<file path="config.mk">
export PLATFORM = ihp-sg13g2
export DESIGN_NAME = id_ex_stage
export DESIGN_NICKNAME = d
export VERILOG_FILES = /design/src/rtl/id_ex_stage.sv
export SDC_FILE = /design/constraint.sdc
export NUM_CORES = 1
export LEC_CHECK = 0
export ABC_AREA = 1
export BUFFER_PORTS_ARGS = -buffer_cell sg13g2_buf_2
export CORE_ASPECT_RATIO = 0.75
export CORE_MARGIN = 25
export CORE_UTILIZATION = 34
export CTS_BUF_LIST = sg13g2_buf_2 sg13g2_buf_4 sg13g2_buf_8
export DETAILED_ROUTE_END_ITERATION = 10
export PLACE_DENSITY = 0.69
export SYNTH_ARGS = -nofsm -noshare
export SYNTH_HDL_FRONTEND = slang
export SYNTH_SLANG_ARGS = --single-unit
</file>
<file path="constraint.sdc">
create_clock -name clk -period 1.52 [get_ports clk]
set_clock_uncertainty 0.05 [all_clocks]
set_input_delay 0.076 -clock clk [delete_from_list [all_inputs] [get_ports clk]]
set_output_delay 0.076 -clock clk [all_outputs]
set_load 0.05 [all_outputs]
</file>
<file path="src/rtl/id_ex_stage.sv">
// ID/EX pipeline register: captures decoded fields into the execute stage,
// inserting bubbles on flush/stall, with saturating event counters and a sticky stall-protocol flag.
module id_ex_stage (
    input  logic        clk,
    input  logic        rst_n,
    input  logic        id_valid,
    input  logic [6:0]  id_opcode,
    input  logic [2:0]  id_rsrc1,
    input  logic [2:0]  id_rsrc2,
    input  logic [2:0]  id_rdst,
    input  logic [15:0] id_imm,
    input  logic        id_load,
    input  logic        id_wb,
    input  logic        stallD,
    input  logic        flushE,
    input  logic        hold,
    input  logic        err_clr,
    output logic        ex_valid,
    output logic        ex_load,
    output logic        ex_wb,
    output logic [6:0]  ex_opcode,
    output logic [2:0]  ex_rsrc1,
    output logic [2:0]  ex_rsrc2,
    output logic [2:0]  ex_rdst,
    output logic [15:0] ex_imm,
    output logic        id_ready,
    output logic [15:0] stall_cnt,
    output logic [15:0] flush_cnt,
    output logic        err_stall
);

    localparam logic [15:0] CNT_MAX = 16'hFFFF;

    logic err_set;

    // Flush does not block decode: the squashed slot is simply overwritten by a bubble.
    assign id_ready = ~hold & ~stallD;

    // A legitimate load-use stall only happens while a valid load sits in execute.
    assign err_set = ~hold & ~flushE & stallD & ~(ex_valid & ex_load);

    // NOTE: sequential state uses non-blocking assignments so every register
    // samples pre-edge values, regardless of statement order in the block.
    always_ff @(posedge clk or negedge rst_n) begin
        if (!rst_n) begin
            ex_valid  <= 1'b0;
            ex_load   <= 1'b0;
            ex_wb     <= 1'b0;
            ex_opcode <= '0;
            ex_rsrc1  <= '0;
            ex_rsrc2  <= '0;
            ex_rdst   <= '0;
            ex_imm    <= '0;
            stall_cnt <= '0;
            flush_cnt <= '0;
            err_stall <= 1'b0;
        end else begin
            if (!hold) begin
                if (flushE || stallD) begin
                    ex_valid  <= 1'b0;
                    ex_load   <= 1'b0;
                    ex_wb     <= 1'b0;
                    ex_opcode <= '0;
                    ex_rsrc1  <= '0;
                    ex_rsrc2  <= '0;
                    ex_rdst   <= '0;
                    ex_imm    <= '0;
                    if (flushE) begin
                        if (flush_cnt != CNT_MAX) flush_cnt <= flush_cnt + 16'd1;
                    end else begin
                        if (stall_cnt != CNT_MAX) stall_cnt <= stall_cnt + 16'd1;
                    end
                end else begin
                    ex_valid  <= id_valid;
                    ex_load   <= id_valid & id_load;
                    ex_wb     <= id_valid & id_wb;
                    ex_opcode <= id_opcode;
                    ex_rsrc1  <= id_rsrc1;
                    ex_rsrc2  <= id_rsrc2;
                    ex_rdst   <= id_rdst;
                    ex_imm    <= id_imm;
                end
            end

            // A new violation on the same edge outranks the clear request.
            if (err_set) begin
                err_stall <= 1'b1;
            end else if (err_clr) begin
                err_stall <= 1'b0;
            end
        end
    end

endmodule
</file>
<file path="ihp-sg13g2_excerpts/config.mk">
# Some lines of ihp-sg13g2/config.mk
# The design's config.mk overrides what is set with ?=.
export DONT_USE_CELLS += \
sg13g2_lgcp_1 \
sg13g2_sighold \
sg13g2_slgcp_1 \
sg13g2_dfrbp_2
export IO_PLACER_V ?= Metal2
export IO_PLACER_H ?= Metal3
export CORE_MARGIN ?= 17.5
export PLACE_DENSITY ?= 0.65
export MIN_ROUTING_LAYER    ?= Metal2
export MAX_ROUTING_LAYER    ?= Metal5
</file>
<file path="ihp-sg13g2_excerpts/tech.lef">
# Some lines of ihp-sg13g2/lef/sg13g2_tech.lef
LAYER Metal2
  TYPE ROUTING ;
  DIRECTION VERTICAL ;
  PITCH 0.48 ;
  WIDTH 0.20 ;
END Metal2
LAYER Metal3
  TYPE ROUTING ;
  DIRECTION HORIZONTAL ;
  PITCH 0.42 ;
  WIDTH 0.20 ;
END Metal3
LAYER Metal4
  TYPE ROUTING ;
  DIRECTION VERTICAL ;
  PITCH 0.48 ;
  WIDTH 0.20 ;
END Metal4
LAYER Metal5
  TYPE ROUTING ;
  DIRECTION HORIZONTAL ;
  PITCH 0.42 ;
  WIDTH 0.20 ;
END Metal5
# Some lines of ihp-sg13g2/lef/sg13g2_stdcell.lef
SITE CoreSite
  CLASS CORE ;
  SIZE 0.48 BY 3.78 ;
END CoreSite
</file>
<file path="ihp-sg13g2_excerpts/setRC.tcl">
# Some lines of ihp-sg13g2/setRC.tcl
# Resistance in kohm and capacitance in pF, per um of wire. Final timing uses extracted values instead.
set_layer_rc -layer Metal2 -resistance 2.53519E-03 -capacitance 1.69121E-04
set_layer_rc -layer Metal3 -resistance 1.54329E-03 -capacitance 1.82832E-04
set_layer_rc -layer Metal4 -resistance 6.31424E-04 -capacitance 1.66454E-04
set_layer_rc -layer Metal5 -resistance 6.84051E-04 -capacitance 8.57431E-05
set_wire_rc -signal -resistance 2.07259E-03 -capacitance 1.73072E-04
set_wire_rc -clock -resistance 2.48603E-03 -capacitance 1.44812E-04
</file>
<file path="ihp-sg13g2_excerpts/cells.lib">
/* Parts of the Liberty data used for synthesis and timing (excerpt, values as in the source).
   Cells: for some kinds of gate, the type with the most total area after synthesis. Some cells of
   the worst setup path after layout are included. Delay tables are given for some arcs of that
   path, cut to the rows and columns near its slews and loads. Further tables are examples, with
   their first few index points only. Everything else is left out. */
/* ihp-sg13g2/lib/sg13g2_stdcell_typ_1p20V_25C.lib */
library (sg13g2_stdcell_typ_1p20V_25C) {
  delay_model : table_lookup;
  capacitive_load_unit (1,pf);
  leakage_power_unit : "1pW";
  time_unit : "1ns";
  voltage_unit : "1V";
  nom_temperature : 25;
  nom_voltage : 1.2;
  operating_conditions (sg13g2_stdcell_typ_1p20V_25C) {
    process : 1;
    temperature : 25;
    voltage : 1.2;
  }
  lu_table_template (TIMING_DELAY_7x7ds1) {
    variable_1 : input_net_transition;
    variable_2 : total_output_net_capacitance;
  }
  power_lut_template (passive_POWER_7x1ds1) {
    variable_1 : input_transition_time;
  }
  cell (sg13g2_buf_1) {
    area : 7.2576;
    pin (X) {
      direction : "output";
      function : "A";
      timing () {
        related_pin : "A";
        timing_sense : positive_unate;
        timing_type : combinational;
        cell_fall (TIMING_DELAY_7x7ds1) {
          index_1 ("0.0186, 0.0966");
          index_2 ("0.001, 0.0234, 0.039");
          values ( \
            "0.0526983, 0.107891, 0.142774", \
            "0.0854813, 0.142136, 0.177085" \
          );
        }
      }
    }
    pin (A) {
      direction : "input";
      capacitance : 0.00226339;
      rise_capacitance : 0.00229273;
      fall_capacitance : 0.00223405;
    }
  }
  cell (sg13g2_buf_4) {
    area : 14.5152;
    pin (X) {
      direction : "output";
      function : "A";
      timing () {
        related_pin : "A";
        timing_sense : positive_unate;
        timing_type : combinational;
        cell_fall (TIMING_DELAY_7x7ds1) {
          index_1 ("0.0966, 0.174, 0.3294");
          index_2 ("0.001, 0.0936, 0.156");
          values ( \
            "0.0998451, 0.165055, 0.200625", \
            "0.124525, 0.191821, 0.227359", \
            "0.159644, 0.231784, 0.267445" \
          );
        }
      }
    }
    pin (A) {
      direction : "input";
      capacitance : 0.00370215;
      rise_capacitance : 0.0038592;
      fall_capacitance : 0.00354511;
    }
  }
  cell (sg13g2_dfrbpq_1) {
    area : 48.9888;
    cell_leakage_power : 510.516;
    pin (Q) {
      direction : "output";
      function : "IQ";
    }
    pin (CLK) {
      direction : "input";
      capacitance : 0.00276968;
      rise_capacitance : 0.00296935;
      fall_capacitance : 0.00253673;
      internal_power () {
        rise_power (passive_POWER_7x1ds1) {
          index_1 ("0.0186, 0.0966");
          values ( \
            "0.0110468, 0.0106605" \
          );
        }
      }
    }
    pin (D) {
      direction : "input";
      capacitance : 0.00141962;
      rise_capacitance : 0.00140953;
      fall_capacitance : 0.00142972;
    }
    pin (RESET_B) {
      direction : "input";
      capacitance : 0.00508666;
      rise_capacitance : 0.00509659;
      fall_capacitance : 0.00507838;
    }
    ff (IQ,IQN) {
      clear : "RESET_B'";
      clocked_on : "CLK";
      next_state : "D";
    }
  }
  cell (sg13g2_dfrbpq_2) {
    area : 50.8032;
    pin (Q) {
      direction : "output";
      function : "IQ";
      timing () {
        related_pin : "CLK";
        timing_sense : non_unate;
        timing_type : rising_edge;
        cell_rise (TIMING_DELAY_7x7ds1) {
          index_1 ("0.0186, 0.0966, 0.174");
          index_2 ("0.001, 0.0468");
          values ( \
            "0.167479, 0.239245", \
            "0.205028, 0.276785", \
            "0.230715, 0.302456" \
          );
        }
      }
    }
    pin (CLK) {
      direction : "input";
      capacitance : 0.00277906;
      rise_capacitance : 0.00297907;
      fall_capacitance : 0.00254571;
    }
    pin (D) {
      direction : "input";
      capacitance : 0.00142328;
      rise_capacitance : 0.00141333;
      fall_capacitance : 0.00143324;
    }
    pin (RESET_B) {
      direction : "input";
      capacitance : 0.00513072;
      rise_capacitance : 0.00514108;
      fall_capacitance : 0.00512209;
    }
    ff (IQ,IQN) {
      clear : "RESET_B'";
      clocked_on : "CLK";
      next_state : "D";
    }
  }
  cell (sg13g2_inv_1) {
    area : 5.4432;
    cell_leakage_power : 63.0032;
    pin (Y) {
      direction : "output";
      function : "!(A)";
    }
    pin (A) {
      direction : "input";
      capacitance : 0.00286745;
      rise_capacitance : 0.0029192;
      fall_capacitance : 0.00281571;
    }
  }
  cell (sg13g2_nand2_1) {
    area : 7.2576;
    cell_leakage_power : 81.2456;
    pin (Y) {
      direction : "output";
      function : "!(A*B)";
    }
    pin (A) {
      direction : "input";
      capacitance : 0.00288593;
      rise_capacitance : 0.00292764;
      fall_capacitance : 0.00284422;
    }
    pin (B) {
      direction : "input";
      capacitance : 0.00297812;
      rise_capacitance : 0.00309603;
      fall_capacitance : 0.0028602;
    }
  }
  cell (sg13g2_nand3_1) {
    area : 9.072;
    pin (Y) {
      direction : "output";
      function : "!(A*B*C)";
      timing () {
        related_pin : "C";
        timing_sense : negative_unate;
        timing_type : combinational;
        cell_fall (TIMING_DELAY_7x7ds1) {
          index_1 ("0.0186, 0.0966");
          index_2 ("0.001, 0.0234, 0.039");
          values ( \
            "0.0571511, 0.192513, 0.285443", \
            "0.0828929, 0.223763, 0.317191" \
          );
        }
      }
    }
    pin (A) {
      direction : "input";
      capacitance : 0.00287977;
      rise_capacitance : 0.00291574;
      fall_capacitance : 0.0028438;
    }
    pin (B) {
      direction : "input";
      capacitance : 0.00300949;
      rise_capacitance : 0.00311491;
      fall_capacitance : 0.00290407;
    }
    pin (C) {
      direction : "input";
      capacitance : 0.00297917;
      rise_capacitance : 0.00310025;
      fall_capacitance : 0.00285809;
    }
  }
  cell (sg13g2_nand4_1) {
    area : 10.8864;
    pin (Y) {
      direction : "output";
      function : "!(A*B*C*D)";
      timing () {
        related_pin : "B";
        timing_sense : negative_unate;
        timing_type : combinational;
        cell_fall (TIMING_DELAY_7x7ds1) {
          index_1 ("0.0186, 0.0966");
          index_2 ("0.001, 0.0234");
          values ( \
            "0.0712232, 0.249198", \
            "0.0971045, 0.281225" \
          );
        }
      }
    }
    pin (A) {
      direction : "input";
      capacitance : 0.00287103;
      rise_capacitance : 0.00290247;
      fall_capacitance : 0.00283958;
    }
    pin (B) {
      direction : "input";
      capacitance : 0.00301034;
      rise_capacitance : 0.00310698;
      fall_capacitance : 0.00291369;
    }
    pin (C) {
      direction : "input";
      capacitance : 0.00302907;
      rise_capacitance : 0.00313842;
      fall_capacitance : 0.00291972;
    }
    pin (D) {
      direction : "input";
      capacitance : 0.00299934;
      rise_capacitance : 0.00312127;
      fall_capacitance : 0.00287742;
    }
  }
  cell (sg13g2_nor3_2) {
    area : 16.3296;
    pin (Y) {
      direction : "output";
      function : "!(A+B+C)";
      timing () {
        related_pin : "B";
        timing_sense : negative_unate;
        timing_type : combinational;
        cell_rise (TIMING_DELAY_7x7ds1) {
          index_1 ("0.0186, 0.0966, 0.174");
          index_2 ("0.001, 0.0468, 0.078");
          values ( \
            "0.0646975, 0.269395, 0.406645", \
            "0.0892436, 0.298488, 0.43628", \
            "0.103805, 0.324675, 0.46273" \
          );
        }
      }
    }
    pin (A) {
      direction : "input";
      capacitance : 0.00575969;
      rise_capacitance : 0.00569391;
      fall_capacitance : 0.00582547;
    }
    pin (B) {
      direction : "input";
      capacitance : 0.0057518;
      rise_capacitance : 0.00575015;
      fall_capacitance : 0.00575344;
    }
    pin (C) {
      direction : "input";
      capacitance : 0.00557185;
      rise_capacitance : 0.00574315;
      fall_capacitance : 0.00540054;
    }
  }
  cell (sg13g2_o21ai_1) {
    area : 9.072;
    cell_leakage_power : 126.64;
    pin (Y) {
      direction : "output";
      function : "!((A1+A2)*B1)";
    }
    pin (A1) {
      direction : "input";
      capacitance : 0.00337155;
      rise_capacitance : 0.00346418;
      fall_capacitance : 0.00327892;
    }
    pin (A2) {
      direction : "input";
      capacitance : 0.0033406;
      rise_capacitance : 0.00352754;
      fall_capacitance : 0.00315366;
    }
    pin (B1) {
      direction : "input";
      capacitance : 0.00320963;
      rise_capacitance : 0.00329962;
      fall_capacitance : 0.00311964;
    }
  }
}
</file>
Word level (Yosys, flattened, before mapping) --
Cells that the tools add are included.
Operators by class: add/sub/neg operators 2, $mul 0, divide/modulo/power cells 0, magnitude comparators 0, equal/unequal tests 2, shifts and indexed selects 0, mux-type cells 10, bitwise gates (word level) 11, reduce and logical (&&, ||, !) cells 4
Operators by type and width (count):
- $add 16x1->16 const B | 2
- $ne 16x16->1 const B | 2
- $mux 16 | 1
- $mux 3 | 3
- $reduce_and 4->1 | 2
- $and 1x1->1 | 7
- $mux 7 | 1
- $mux 1 | 5
- $not 1->1 | 4
- $reduce_bool 2->1 | 1
- $logic_or 1x1->1 | 1
Storage, ports and cells: bits in registers 68, latch bits 0, RAM bits 0, bits in read-only memories 0, input bits 41, output and inout port bits 69, logic and storage cells 40, memories 0

Longest topological paths before layout --
depth in word-level cells 5, gate-level depth with buffers 12, mapped depth without buffers 11

Worst setup path after synthesis --
Ideal clock, no wire load.
path kind flip-flop to flip-flop, start register flush_cnt[0], end register flush_cnt[4], setup time 0.119 ns, data arrival time 1.696 ns, data required time 1.351 ns, path slack -0.344 ns, cell stages (with the launch flop) 13, path buffers 2, period minus slack after synthesis 1.864 ns, cell sequence dfrbpq_1 > nand2_2 > nor3_2 > nand4_1 > nor3_2 > nand3_1 > nor3_2 > nand3_1 > buf_4 > nand2_2 > buf_8 > nand2_2 > nand2_2
Between the ends: cells in the longest elaborated chain, start to end 2, elaborated cells on any way between the ends 3, those cells by class add/sub: 1; eq/ne: 1; reduce/logical: 1
Ends and longest elaborated chain:
- from (decl) | line 28 | output logic [15:0] flush_cnt,
- from (signal assigned) | line 69 | if (flush_cnt != CNT_MAX) flush_cnt <= flush_cnt + 16'd1;
- branches (longest 2 deep; another with $add 16x1->16)
Several ways; the timed one is not identified. A chain may end at the register's enable or synchronous reset.

Worst setup path after layout --
start register stall_cnt[1], end register stall_cnt[12]
Between the ends: cells in the longest elaborated chain, start to end 2, elaborated cells on any way between the ends 3, those cells by class add/sub: 1; eq/ne: 1; reduce/logical: 1
Ends and longest elaborated chain:
- from (decl) | line 27 | output logic [15:0] stall_cnt,
- from (signal assigned) | line 71 | if (stall_cnt != CNT_MAX) stall_cnt <= stall_cnt + 16'd1;
- branches (longest 2 deep; another with $add 16x1->16)
Several ways; the timed one is not identified.

Cells and area after synthesis, for the excerpt's cell types --
Instances and area:
- dfrbpq_1 | count 68, total area 3331.2 um2
- nand2_1 | count 82, total area 595.1 um2
- o21ai_1 | count 43, total area 390.1 um2
- inv_1 | count 60, total area 326.6 um2
- nand3_1 | count 36, total area 326.6 um2
- nor3_2 | count 5, total area 81.6 um2
- buf_1 | count 9, total area 65.3 um2
- nand4_1 | count 3, total area 32.7 um2
- buf_4 | count 2, total area 29.0 um2
- other types (10) | count 70, total area 774.7 um2
- total | count 378, total area 5953.0 um2

Worst setup path after layout, arc by arc --
Extracted parasitics: loads include the wires, and delays are computed at the effective capacitance, not at the whole load.
Launch: path kind flip-flop to flip-flop, launch clock arrival 0.2222 ns
Arcs:
- dfrbpq_2 | pins CLK->Q, edges rise->rise, input wire delay 0.0000 ns, input slew 0.0274 ns, load capacitance 0.0094 pF, arc delay 0.1848 ns, output arrival 0.4070 ns
- nand2_2 | pins B->Y, edges rise->fall, input wire delay 0.0001 ns, input slew 0.0336 ns, load capacitance 0.0100 pF, arc delay 0.0583 ns, output arrival 0.4653 ns
- nor3_2 | pins B->Y, edges fall->rise, input wire delay 0.0001 ns, input slew 0.0428 ns, load capacitance 0.0075 pF, arc delay 0.1017 ns, output arrival 0.5671 ns
- nand4_1 | pins B->Y, edges rise->fall, input wire delay 0.0001 ns, input slew 0.0840 ns, load capacitance 0.0118 pF, arc delay 0.1807 ns, output arrival 0.7479 ns
- nor3_2 | pins B->Y, edges fall->rise, input wire delay 0.0001 ns, input slew 0.1614 ns, load capacitance 0.0090 pF, arc delay 0.1394 ns, output arrival 0.8875 ns
- nand4_1 | pins A->Y, edges rise->fall, input wire delay 0.0001 ns, input slew 0.1033 ns, load capacitance 0.0089 pF, arc delay 0.1510 ns, output arrival 1.0385 ns
- nor2b_2 | pins A->Y, edges fall->rise, input wire delay 0.0000 ns, input slew 0.1450 ns, load capacitance 0.0088 pF, arc delay 0.0858 ns, output arrival 1.1243 ns
- nand3_1 | pins C->Y, edges rise->fall, input wire delay 0.0001 ns, input slew 0.0721 ns, load capacitance 0.0110 pF, arc delay 0.1370 ns, output arrival 1.2614 ns
- buf_4 | pins A->X, edges fall->fall, input wire delay 0.0001 ns, input slew 0.1136 ns, load capacitance 0.0256 pF, arc delay 0.1226 ns, output arrival 1.3840 ns
- buf_1 | pins A->X, edges fall->fall, input wire delay 0.0002 ns, input slew 0.0360 ns, load capacitance 0.0093 pF, arc delay 0.0805 ns, output arrival 1.4648 ns
- nand3_1 | pins A->Y, edges fall->rise, input wire delay 0.0001 ns, input slew 0.0379 ns, load capacitance 0.0073 pF, arc delay 0.0508 ns, output arrival 1.5157 ns
- nand2_1 | pins A->Y, edges rise->fall, input wire delay 0.0001 ns, input slew 0.0661 ns, load capacitance 0.0035 pF, arc delay 0.0560 ns, output arrival 1.5718 ns
End of the path: data arrival time 1.5718 ns, data required time 1.5762 ns, path slack 0.0044 ns

==> results.md <==
* Worst slew margin at roughly 89%
* Number of synthesized register bits at between 60 and 70
* Worst path arrival time at around 1600 ps
* Root Buffer Master: buf_8
* Area contributors post-synth: dfrbpq_1, nand2_1, o21ai_1
* Max VDD drop at around 0.0053 V
* Power per Cell Area at roughly 570 mW/mm^2
* Worst Path Max Fanout at 5
* Proportion of layout cells with a drive suffix above 1 at about a third
* Crit path launch type: flip-flop
* DR DRC count at 0
* Top-count cell post-synth: nand2_1
* Placed inst area at around 0.0073 mm^2
* Failing checks: fanout limit
* TritonCTS clock tree: done
* Clock tree buffer depth at 2
* Crit. End Element: flip-flop
* DR vias/cell at 5.16
* Top_reg_cell synth: dfrbpq_1
* Final non-filler cell total at between 600 and 700
* Final hold violation count at 0
* Post-synth top area cell: dfrbpq_1
* Die Span X at a little over 200 um
* Clock Latency Late Sink at about 220 ps
* Worst Slack Setup Final at 4.40 ps
* Fmax at 660 MHz
* Int Pwr at between 3000 and 4000 uW
* CP top delay family: simple AND/OR/NAND/NOR gates
* Syn_area_per_cell at 15.7 um^2
* I/O pins at between 100 and 150
* Initial antenna violation count at 0
* Placed Cells at about 530
* Area grow syn2layout at 43.2%
* GRT Overall Usage at 5.81%
* Site row count at 29
* Reg clk slew, reported paths at around 30 ps
* Status: finished with violations
* Vias in the first global route at between 3000 and 4000
* Switching Share at around 22%
* Period Utilization, post-route at 99.7%
* Share of the synthesized area in the top cell type at a little under three fifths
* Distinct cells, synth at 19
* # diodes at 0
* Metal2 WL at 8200 um
* DPL Wire Length at approximately 11000 um
* CP Buf/Inv Count at 2
* Largest net degree at the start of global routing at 17
* Critical Path RT at between 1500 and 2000 ps
* Critical Path, Cell by Cell: nand2_2, nor3_2, nand4_1, nor3_2, nand4_1, nor2b_2, nand3_1, buf_4, buf_1, nand3_1, nand2_1
* Clk pwr share at approximately 28%
* Initial Utilization at between 30 and 40%
* Ys Warns at 1
* Cells after synthesis at ~380
* Static leakage at approximately 0.57 uW
* Worst slack, placed at about 47 ps
* CP max stage delay at between 150 and 200 ps
* Cts bufs inserted at 17
* Worst min path class: primary input to asynchronous set/reset pin
* Setup_tns at 0 ps
* Net Sw Power at 1090 uW
* Routed via count at about 3100
* Placeable Area at 0.0167 mm^2
* Tap Count at 0
* Final Critical Period at 1520 ps
* Die height at 165 um
* WL/cell at around 24 um
* Pins over their fanout limit at 1
* DRT Pass-1 Iters at 4
* Nets at around 630
* # setup viols final at 0
* Post-synthesis instance area at around 0.0060 mm^2
* Register area share after synthesis at ~56%
* Combinational Power Share at ~16%
* Max Cap Viol at 0
* Sink Count at around 70
* Slew Viols, Final at 0
* Reg power frac at roughly 56%
* Worst path slowest cell: dfrbpq_2
* Die area at ~0.033 mm^2
* Wirelength, routed at 14700 um
* Final ANT Viol Nets at 0
* Commonest cells post-synth: nand2_1, dfrbpq_1, inv_1
* GP Congestion at ~0.55
* Mapped Nets at 419
* Design Area, Final at approximately 0.0085 mm^2
* Metal4 wire len at 219 um
* 1st-iter DRT viols at between 150 and 200
* WL Metal3 at approximately 6300 um
* Critical path class: flip-flop to flip-flop
* First-pass GRT wire length at around 22000 um
* RSZ-0062 raised after global routing: yes
* Least-Margin Pin Slew at 281 ps
* H-tree depth at 4
* Total congestion overflow at 0
* I/O Buffers at between 100 and 150
layout by cell type, fill, tap and decap left out, drive strengths merged:
master and n:
nor3 5, nand2 106, dfrbpq 68, nand4 3, nand3 36, a21oi 6, o21ai 43, dlygate4sd3 36
nor2 12, buf 192, nor2b 9, inv 72, xnor2 9, xor2 6
path summary, 6_finish.rpt:
| path | end | cells after the start | start | slack, ps |
|---|---|---|---|---|
| worst max register to register | stall_cnt[12] | 11 | stall_cnt[1] | 4 |
| worst min register to register | ex_rsrc1[1] | 2 | ex_rsrc1[1] | 240 |
| min in group clk | ex_valid | 3 | id_valid | 20 |
| worst min-delay path | ex_opcode[1] | 1 | rst_n | 20 |
| worst max-delay path | stall_cnt[12] | 11 | stall_cnt[1] | 4 |
| max in group asynchronous | stall_cnt[8] | 3 | rst_n | 900 |
what timing repair did:
item                                    CTS  global route
setup buffers                             0            12
endpoints found under the setup margin    0            32
resized for setup                         0            18
hold buffers                             36             0
hold endpoints to repair                 35             0
layout make-up:
class                           count  area, um^2
Clock buffer                       17         401
Clock inverter                     12        65.3
Fill cell                         965        8150
Inverter                           60         336
Multi-Input combinational cell    235        2220
Sequential cell                    68        3350
Timing Repair Buffer              211        2160
metrics by stage:
| step | total power (uW) | util (%) | hold WS, ps |
|---|---|---|---|
| 2_1_floorplan | 3140 | - | 108 |
| 3_3_place_gp | 3400 | 43.9 | 169 |
| 3_5_place_dp | 3410 | 43.9 | 176 |
| 4_1_cts | 4840 | 50.2 | 0.297 |
| 5_1_grt | 5010 | 51.1 | 6.47 |
| 6_report | 4830 | 51.1 | 16.0 |
metal layers:
layer | global-route usage [%] | up-vias | share of wire [%]
Metal5 | 0 | - | 0
Metal4 | 0 | 0 | 1.5
Metal3 | 9.31 | 59 | 43
Metal2 | 14.6 | 1374 | 56
Metal1 | - | 1681 | -
sequential cells by signal, summed over array words and instances (netlist names):
signal / count
err_stall: 1
ex_imm: 16
ex_load: 1
ex_opcode: 7
ex_rdst: 3
ex_rsrc1: 3
ex_rsrc2: 3
ex_valid: 1
ex_wb: 1
flush_cnt: 16
stall_cnt: 16
worst reg2reg max path: cells and delay by family, from the launching register on:
family        cells  stage delay, ps
buf+inv           2             200
flops             1             180
simple gates      9             970
power groups by stage:
stage	combinational, uW	clock (uW)	sequential (uW)
4_1_cts	761	1390	2690
6_report	780	1360	2690
2_1_floorplan	195	0	2940
5_1_grt	841	1470	2700
3_3_place_gp	694	0	2700
3_5_place_dp	701	0	2710
cells by family after synthesis:
| family | count (synthesis) | synth area share [%] |
|---|---|---|
| DFF | 68 | 56.0 |
| xor gates and xnor gates | 15 | 3.66 |
| and+or+nand+nor | 171 | 24.7 |
| AOI/OAI and AO/OA | 49 | 7.47 |
| buffers and inverters | 75 | 8.17 |
(Power assumes the default switching activity.)
